## config.mk

```make
export PLATFORM = ihp-sg13g2
export DESIGN_NAME = eim_mac_pe
export DESIGN_NICKNAME = d
export VERILOG_FILES = /design/src/rtl/eim_mac_pe.sv
export SDC_FILE = /design/constraint.sdc
export NUM_CORES = 1
export LEC_CHECK = 0
export BUFFER_PORTS_ARGS = -buffer_cell sg13g2_buf_2
export CORE_MARGIN = 20
export CORE_UTILIZATION = 35
export DETAILED_ROUTE_END_ITERATION = 8
export PLACE_DENSITY = 0.57
export SETUP_SLACK_MARGIN = 0.5
export SYNTH_ARGS = -nofsm -noshare
export SYNTH_HDL_FRONTEND = slang
export SYNTH_SLANG_ARGS = --single-unit
```

## constraint.sdc

```tcl
create_clock -name i_clk -period 2.6 [get_ports i_clk]
set_clock_uncertainty 0.05 [all_clocks]
set_input_delay 0.52 -clock i_clk [delete_from_list [all_inputs] [get_ports i_clk]]
set_output_delay 0.52 -clock i_clk [all_outputs]
set_load 0.05 [all_outputs]
```

## src/rtl/eim_mac_pe.sv

```systemverilog
// -----------------------------------------------------------------------------
// eim_mac_pe -- systolic MAC processing element built around the EIM multiplier
//
// Purpose:
//   Registers an activation/weight pair and forwards it east/south, multiplies
//   the registered pair in an EIM core, pipelines the product and accumulates
//   it into an output-stationary accumulator. The result is drained through a
//   valid/ready handshake once the pipeline is empty.
//
// Build option:
//   MAC_SAT_EN  defined   -> accumulator clamps to all-ones on overflow
//               undefined -> accumulator wraps modulo 2^ACC_W
//   Both builds set the sticky o_ovf flag on a carry out of ACC_W.
//
// Ports:
//   i_clk, i_rst_n           clock (rising edge), async active-low reset
//   i_a_in / i_b_in          activation (west) / weight (north)
//   i_in_valid / o_in_ready  operand handshake
//   o_a_out / o_b_out        registered operands to east / south neighbours
//   o_fwd_valid              o_a_out/o_b_out valid (one cycle per accept)
//   i_acc_clr                synchronous accumulator/counter/ovf clear
//   i_drain                  request the result once the pipeline empties
//   o_acc_out / o_acc_valid  accumulated result, held until i_acc_ready
//   i_acc_ready              downstream consumes the result
//   o_mac_cnt                products accumulated since last clear (saturating)
//   o_ovf                    sticky overflow flag since last clear
// -----------------------------------------------------------------------------

// EIM multiplier core: combinational unsigned product of the two operands.
module eim #(
  parameter int DW = 8,
  parameter int WW = 8
) (
  input  logic [DW-1:0]    i_a,
  input  logic [WW-1:0]    i_b,
  output logic [DW+WW-1:0] o_r
);
  assign o_r = (DW+WW)'(i_a) * (DW+WW)'(i_b);
endmodule

module eim_mac_pe #(
  parameter int DW    = 8,
  parameter int WW    = 8,
  parameter int ACC_W = 32,
  parameter int CNT_W = 16
) (
  input  logic             i_clk,
  input  logic             i_rst_n,
  input  logic [DW-1:0]    i_a_in,
  input  logic [WW-1:0]    i_b_in,
  input  logic             i_in_valid,
  output logic             o_in_ready,
  output logic [DW-1:0]    o_a_out,
  output logic [WW-1:0]    o_b_out,
  output logic             o_fwd_valid,
  input  logic             i_acc_clr,
  input  logic             i_drain,
  output logic [ACC_W-1:0] o_acc_out,
  output logic             o_acc_valid,
  input  logic             i_acc_ready,
  output logic [CNT_W-1:0] o_mac_cnt,
  output logic             o_ovf
);

  typedef enum logic [0:0] {S_ACC = 1'b0, S_DRAIN = 1'b1} state_t;

  state_t             r_state;
  state_t             w_state_nxt;
  logic               r_live;        // low only until the first edge after reset
  logic               r_drain_pend;
  logic [DW-1:0]      r_a;
  logic [WW-1:0]      r_b;
  logic               r_fwd_valid;
  logic [DW+WW-1:0]   r_p;
  logic               r_p_valid;
  logic [ACC_W-1:0]   r_acc;
  logic [CNT_W-1:0]   r_cnt;
  logic               r_ovf;

  logic               w_in_ready;
  logic               w_acc_valid;
  logic               w_accept;
  logic               w_done;
  logic [DW+WW-1:0]   w_r;
  logic [ACC_W:0]     w_sum;
  logic [ACC_W-1:0]   w_acc_add;
  logic               w_ovf_add;
  logic [CNT_W-1:0]   w_cnt_inc;

  eim #(.DW(DW), .WW(WW)) u_eim (
    .i_a (r_a),
    .i_b (r_b),
    .o_r (w_r)
  );

  assign w_accept = i_in_valid && w_in_ready;
  assign w_done   = w_acc_valid && i_acc_ready;

  // FSM state register.
  always_ff @(posedge i_clk or negedge i_rst_n) begin
    if (!i_rst_n) begin
      r_state <= S_ACC;
    end else begin
      r_state <= w_state_nxt;
    end
  end

  // FSM next state: a drain request (registered or arriving now) waits until
  // no operand is being accepted and both pipeline stages are empty.
  always_comb begin
    w_state_nxt = r_state;
    case (r_state)
      S_ACC: begin
        if ((r_drain_pend || i_drain) && !r_fwd_valid && !r_p_valid && !w_accept) begin
          w_state_nxt = S_DRAIN;
        end else begin
          w_state_nxt = S_ACC;
        end
      end
      S_DRAIN: begin
        if (i_acc_ready) begin
          w_state_nxt = S_ACC;
        end else begin
          w_state_nxt = S_DRAIN;
        end
      end
      default: w_state_nxt = S_ACC;
    endcase
  end

  // FSM outputs: operand acceptance and result-valid.
  always_comb begin
    w_in_ready  = 1'b0;
    w_acc_valid = 1'b0;
    case (r_state)
      S_ACC: begin
        w_in_ready  = r_live && !r_drain_pend;
        w_acc_valid = 1'b0;
      end
      S_DRAIN: begin
        w_in_ready  = 1'b0;
        w_acc_valid = 1'b1;
      end
      default: begin
        w_in_ready  = 1'b0;
        w_acc_valid = 1'b0;
      end
    endcase
  end

  // Post-reset enable and drain-request bookkeeping.
  always_ff @(posedge i_clk or negedge i_rst_n) begin
    if (!i_rst_n) begin
      r_live       <= 1'b0;
      r_drain_pend <= 1'b0;
    end else begin
      r_live <= 1'b1;
      if (w_done) begin
        r_drain_pend <= 1'b0;
      end else if (r_state == S_ACC && i_drain) begin
        r_drain_pend <= 1'b1;
      end
    end
  end

  // Stage 1: capture operands; forwarded outputs hold when nothing is accepted.
  always_ff @(posedge i_clk or negedge i_rst_n) begin
    if (!i_rst_n) begin
      r_a         <= {DW{1'b0}};
      r_b         <= {WW{1'b0}};
      r_fwd_valid <= 1'b0;
    end else begin
      if (w_accept) begin
        r_a <= i_a_in;
        r_b <= i_b_in;
      end
      r_fwd_valid <= w_accept;
    end
  end

  // Stage 2: register the EIM product.
  always_ff @(posedge i_clk or negedge i_rst_n) begin
    if (!i_rst_n) begin
      r_p       <= {(DW+WW){1'b0}};
      r_p_valid <= 1'b0;
    end else begin
      if (r_fwd_valid) begin
        r_p <= w_r;
      end
      r_p_valid <= r_fwd_valid;
    end
  end

  // Accumulate path: one extra bit captures the carry out of ACC_W.
  always_comb begin
    w_sum     = {1'b0, r_acc} + (ACC_W+1)'(r_p);
    w_ovf_add = r_ovf | w_sum[ACC_W];
`ifdef MAC_SAT_EN
    // Once clamped the accumulator stays at all-ones until cleared.
    if (w_sum[ACC_W] || r_ovf) begin
      w_acc_add = {ACC_W{1'b1}};
    end else begin
      w_acc_add = w_sum[ACC_W-1:0];
    end
`else
    w_acc_add = w_sum[ACC_W-1:0];
`endif
    if (r_cnt == {CNT_W{1'b1}}) begin
      w_cnt_inc = r_cnt;
    end else begin
      w_cnt_inc = r_cnt + CNT_W'(1'b1);
    end
  end

  // Stage 3: accumulator, counter and sticky overflow. A clear that coincides
  // with a product loads that product so the product is not lost.
  always_ff @(posedge i_clk or negedge i_rst_n) begin
    if (!i_rst_n) begin
      r_acc <= {ACC_W{1'b0}};
      r_cnt <= {CNT_W{1'b0}};
      r_ovf <= 1'b0;
    end else begin
      if (w_done) begin
        r_acc <= {ACC_W{1'b0}};
        r_cnt <= {CNT_W{1'b0}};
        r_ovf <= 1'b0;
      end else if (r_state == S_ACC && i_acc_clr) begin
        if (r_p_valid) begin
          r_acc <= ACC_W'(r_p);
          r_cnt <= CNT_W'(1'b1);
        end else begin
          r_acc <= {ACC_W{1'b0}};
          r_cnt <= {CNT_W{1'b0}};
        end
        r_ovf <= 1'b0;
      end else if (r_p_valid) begin
        r_acc <= w_acc_add;
        r_cnt <= w_cnt_inc;
        r_ovf <= w_ovf_add;
      end
    end
  end

  assign o_in_ready  = w_in_ready;
  assign o_a_out     = r_a;
  assign o_b_out     = r_b;
  assign o_fwd_valid = r_fwd_valid;
  assign o_acc_out   = r_acc;
  assign o_acc_valid = w_acc_valid;
  assign o_mac_cnt   = r_cnt;
  assign o_ovf       = r_ovf;

endmodule

```

# Word level (Yosys, flattened, before mapping)
# Index checks and enable logic that the tools add are counted.
[totals]
regBits = 86
word_cells = 53
input_bits = 22
[op_classes]
multipliers = 1
n_addsub = 2
mux = 19
bitwise = 2
eq_ne = 2
n_reduce_logical = 16
[op_table]
columns = ["op", "count"]
rows = [
  ["$mux 32", 3],
  ["$mux 16", 5],
  ["$add 32x16->33", 1],
  ["$add 16x1->16 const B", 1],
  ["$eq 16x16->1 const B", 1],
  ["$mul 8x8->16", 1],
  ["$logic_and 1x1->1", 8],
  ["$mux 1", 8],
  ["$pmux 1 s2", 3],
  ["$logic_not 1->1", 4],
  ["$ne 3x2->1 const B", 1],
  ["$reduce_bool 3->1", 1],
  ["$reduce_and 2->1", 1],
  ["$reduce_bool 2->1", 1],
  ["$logic_or 1x1->1", 1],
  ["$not 1->1", 1],
  ["$or 1x1->1", 1],
]

# Logic depth before layout (Yosys ltp)
[logic_depth]
ltp_word = 8
ltp_mapped = 19
depth_no_buf = 16

# By module
# From an unflattened synthesis, not the netlist that was laid out.
[hier_totals]
cells_unflattened = 1075
hier_area_um2 = 14397.9
[modules_own_cells]
columns = ["module", "cells_each", "instances", "area_each_um2"]
rows = [
  ["eim_mac_pe", 577, 1, 9175.0],
  ["eim", 498, 1, 5222.9],
]

# Worst setup path before layout
# Ideal clock, no wire load.
[synth_path]
kind = "register -> register"
startpoint = "register r_acc[0], in the netlist o_acc_out[0]"
endpoint = "register r_acc[31], in the netlist o_acc_out[31]"
path_stages_with_launch = 20
arrival_ns = 2.653
setup_ns = 0.119
setup_slack_ns = -0.222
required_time_ns = 2.431
path_cell_list = "dfrbpq_1 -> buf_8 -> and3_2 -> a221oi_1 -> o21ai_1 -> a21oi_2 -> a22oi_1 -> buf_4 -> a21o_1 -> a22oi_1 -> nor3_2 -> a221oi_1 -> nor4_2 -> and4_1 -> and2_2 -> and2_2 -> buf_8 -> nand4_1 -> or2_1 -> a21o_1"
[synth_between]
elab_chain_len = 4
[synth_rtl]
columns = ["item", "line", "rtl"]
rows = [
  ["start, declared", "76", "logic [ACC_W-1:0] r_acc;"],
  ["start signal, assigned", "219", "r_acc <= {ACC_W{1'b0}};"],
  ["start signal, assigned", "224", "r_acc <= {ACC_W{1'b0}};"],
  ["start signal, assigned", "229", "r_acc <= ACC_W'(r_p);"],
  ["$add 32x16->33", "196", "w_sum = {1'b0, r_acc} + (ACC_W+1)'(r_p);"],
  ["$mux 32", "236", "end else if (r_p_valid) begin"],
  ["$mux 32", "227", "end else if (r_state == S_ACC && i_acc_clr) begin"],
  ["$mux 32", "223", "if (w_done) begin"],
]
# No other way between the ends. The select of a mux whose other input is x is not followed.
# A chain may end at the register's enable or synchronous reset.

# Worst setup path after layout
[layout_path]
startpoint = "register r_b[4], in the netlist o_b_out[4]"
endpoint = "register r_p[7]"
[layout_between]
elab_chain_len = 1
[layout_rtl]
columns = ["item", "line", "rtl"]
rows = [
  ["start, declared", "72", "logic [WW-1:0] r_b;"],
  ["start signal, assigned", "170", "r_b <= {WW{1'b0}};"],
  ["start signal, assigned", "175", "r_b <= i_b_in;"],
  ["$mul 8x8->16", "38", "assign o_r = (DW+WW)'(i_a) * (DW+WW)'(i_b);"],
  ["end signal, assigned", "184", "r_p <= {(DW+WW){1'b0}};"],
  ["end signal, assigned", "188", "r_p <= w_r;"],
  ["end, declared", "74", "logic [DW+WW-1:0] r_p;"],
]
# No other way between the ends.

==> impl_metrics.toml <==
[detailed_routing]
drc = 0
wirelength_mm = 27.8
drtIter0Drc = 369
firstDrtPassIters = 5
vias_per_cell = 5.68
wl_per_cell_um = 22.2
via_count = 7122
antenna_left = 0

[cells_and_area]
antenna_cells = 0
post-route-util_pct = 43.9
final_nets = 1262
stdcell_count = 1253
stdcell_area_sq_mm = 0.0160
drive_gt1_share_pct = 17.0
area_growth_pct = 22.2

[timing]
worst_pin_slew_ns = 0.323
finalHoldViolCount = 0
period_minus_slack_ns = 2.69
drv_fanout = 1
fin_ws_ns = -0.0882
slew_viol_final = 0
post-route-period-util_pct = 103
rsz0062_at_grt = "yes"
max_slew_margin_pct = 87.1
fin_tns_setup_ns = -0.102
setup_viol = 3
max_clock_freq_mhz = 372

[global_routing]
antenna_found_initial = 0
metal3_usage_pct = 10.9
busiest_layer = "Metal2"
track_usage_pct = 6.64
grt_overflow = 0
grtUsagemetal4_pct = 0.120
grt_use_metal2_pct = 16.1
grt_pass1_wl_mm = 43.6
grt_pass1_vias = 6950
grt_start_max_net_pins = 17

[pwr]
p_leak_nw = 1360
power_density_mw_per_mm2 = 698
irDropWorstVdd_mv = 19.4

[synth]
ys_ff_latch = 86
ys_top_cells_by_area = "dfrbpq_1, xnor2_1, o21ai_1"
ys_types = 38
yosysWarningCount = 1
synth_top_area_share_pct = 32.1
synth_area_per_cell_sq_um = 13.4
syn_nets = 1001
yosysTopAreaCell = "dfrbpq_1"
netlist_area_sq_mm = 0.0131
ys_seq_area_share_pct = 32.1
synth_cells = 979

[floorplanning]
start_util_pct = 35.9
io_pins = 90
die_w_um = 234
taps = 0
core_area_sq_mm = 0.0366
die_area_sq_mm = 0.0546
die_height_um = 234
core.rowCount = 50

[flow_run]
maxCapViolCount = 0

[min_path]
hold_class = "reg -> reg"

[worst_setup_path]
crit_required_ns = 2.71
path_max_fanout = 8
critPathKind = "reg -> reg"
cp-end-kind = "flip-flop"
start_kind = "flip-flop"
cp.arrival_ns = 2.80

[clocking]
clock_path_buffers = 2
cts.sinks = 86
clk_pin_slew_ns = 0.03
clk_latency_ns = 0.31
cts_buffers = 17
cts_root_buffer = "buf_8"
htree_num_levels = 4
tritoncts = "done"

[placement]
dp.cells = 1113
place_ws_ns = -0.0734
gp_congestion = 0.542
hpwl_mm = 20.9
place_area_sq_mm = 0.0141
io_buffer_count = 89

[outcome]
violations = "max-fanout violations, negative setup slack"
status = "complete, but fails checks"
-- placed cells by master, fill, tap and decap left out, drive strengths merged, types with 25 or more instances in the layout --
master and instances:
a21oi 54, and2 28, buf 339, o21ai 108
xor2 39, nor2b 25, nand3 32, dfrbpq 86
inv 54, xnor2 85, nor2 100, nand2 128
-- critical path: stages (launching register included) --
cell and delay (ns):
dfrbpq_2 0.24, nand2_1 0.09, xnor2_1 0.12, xnor2_1 0.17, o21ai_1 0.18, nand3_1 0.14, buf_1 0.10, a21oi_2 0.09
or3_1 0.12, nand4_1 0.14, buf_1 0.10, buf_1 0.06, buf_1 0.06, buf_1 0.06, buf_1 0.06, buf_1 0.06
buf_1 0.06, buf_1 0.07, buf_1 0.07, buf_1 0.07, buf_2 0.07, buf_1 0.06, buf_1 0.06, nor2b_1 0.07
xnor2_1 0.09, o21ai_1 0.07
-- power by group --
group	internal [mW]	switching (mW)	total, mW
sequential	2.28	0.326	2.60
clock	0.954	0.459	1.41
combinational	3.27	3.91	7.18
total	6.50	4.70	11.2
-- cells in the mapped netlist --
cell type  number
nand2_1       128
o21ai_1       108
nor2_1        100
dfrbpq_1       86
xnor2_1        85
a21oi_1        53
buf_1          43
inv_1          43
xor2_1         39
nand3_1        32
and2_1         26
nor2b_1        25
a22oi_1        22
a21o_1         21
mux2_1         19
nor3_1         18
or2_1          18
buf_8          16
nand2b_1       14
buf_2          13
nand4_1        13
and3_1         12
a221oi_1       11
nand3b_1        7
nor4_1          7
buf_4           3
or3_1           3
and2_2          2
and4_1          2
or3_2           2
a21o_2          1
a21oi_2         1
and3_2          1
inv_4           1
mux2_2          1
nor3_2          1
nor4_2          1
tiehi           1
-- logic make-up after synthesis --
kind of cell	count (synthesis)	synth area share [%]
and+or+nand+nor	412	26.6
AOI/OAI and AO/OA	217	16.4
xor gates and xnor gates	124	13.7
buffers and inverters	119	8.35
DFF	86	32.1
muxes	20	2.78
other	1	0.0553
-- path summary, 6_finish.rpt --
path | start | end | slack, ns | cells past startpoint
min in group asynchronous | i_rst_n | o_a_out[7]$_DFFE_PN0P_ | 0.43 | 1
hold reg to reg | o_ovf$_DFFE_PN0P_ | o_ovf$_DFFE_PN0P_ | 0.24 | 2
hold / removal | o_ovf$_DFFE_PN0P_ | o_ovf$_DFFE_PN0P_ | 0.24 | 2
setup / recovery | o_b_out[4]$_DFFE_PN0P_ | r_p[7]$_DFFE_PN0P_ | -0.09 | 25
max in group asynchronous | i_rst_n | o_acc_out[20]$_DFFE_PN0P_ | 1.37 | 4
setup reg to reg | o_b_out[4]$_DFFE_PN0P_ | r_p[7]$_DFFE_PN0P_ | -0.09 | 25
-- repair_timing --
action,CTS,global route
setup buffers,86,22
pin swaps,48,53
endpoints found under the hold margin,0,0
resized for setup,26,37
setup endpoints to repair,23,34
hold buffers,0,0
-- per-stage QoR --
stage          hold WS, ns  power [mW]
2_1_floorplan        0.227        7.58
3_3_place_gp         0.232        8.72
3_5_place_dp         0.230        8.81
4_1_cts              0.232        10.9
5_1_grt              0.233        12.1
6_report             0.244        11.2
-- layout make-up --
| cell class | count | area [sq um] |
|---|---|---|
| Fill cell | 2292 | 20500 |
| Multi-Input combinational cell | 773 | 7980 |
| Sequential cell | 86 | 4250 |
| Timing Repair Buffer | 317 | 2720 |
| Clock buffer | 22 | 786 |
| Inverter | 44 | 249 |
| Clock inverter | 10 | 54.4 |
| Tie cell | 1 | 7.26 |
-- flip-flops by register name (all words and copies together) (netlist names), 8 cells and up --
register / count
o_b_out: 8
o_acc_out: 32
r_p: 16
o_a_out: 8
o_mac_cnt: 16
-- routing by layer --
metal	wire [um]	share of wire (%)
Metal2	14600	52
Metal3	12500	45
Metal4	750	2.7
Metal5	0	0
(Power assumes the default switching activity.)
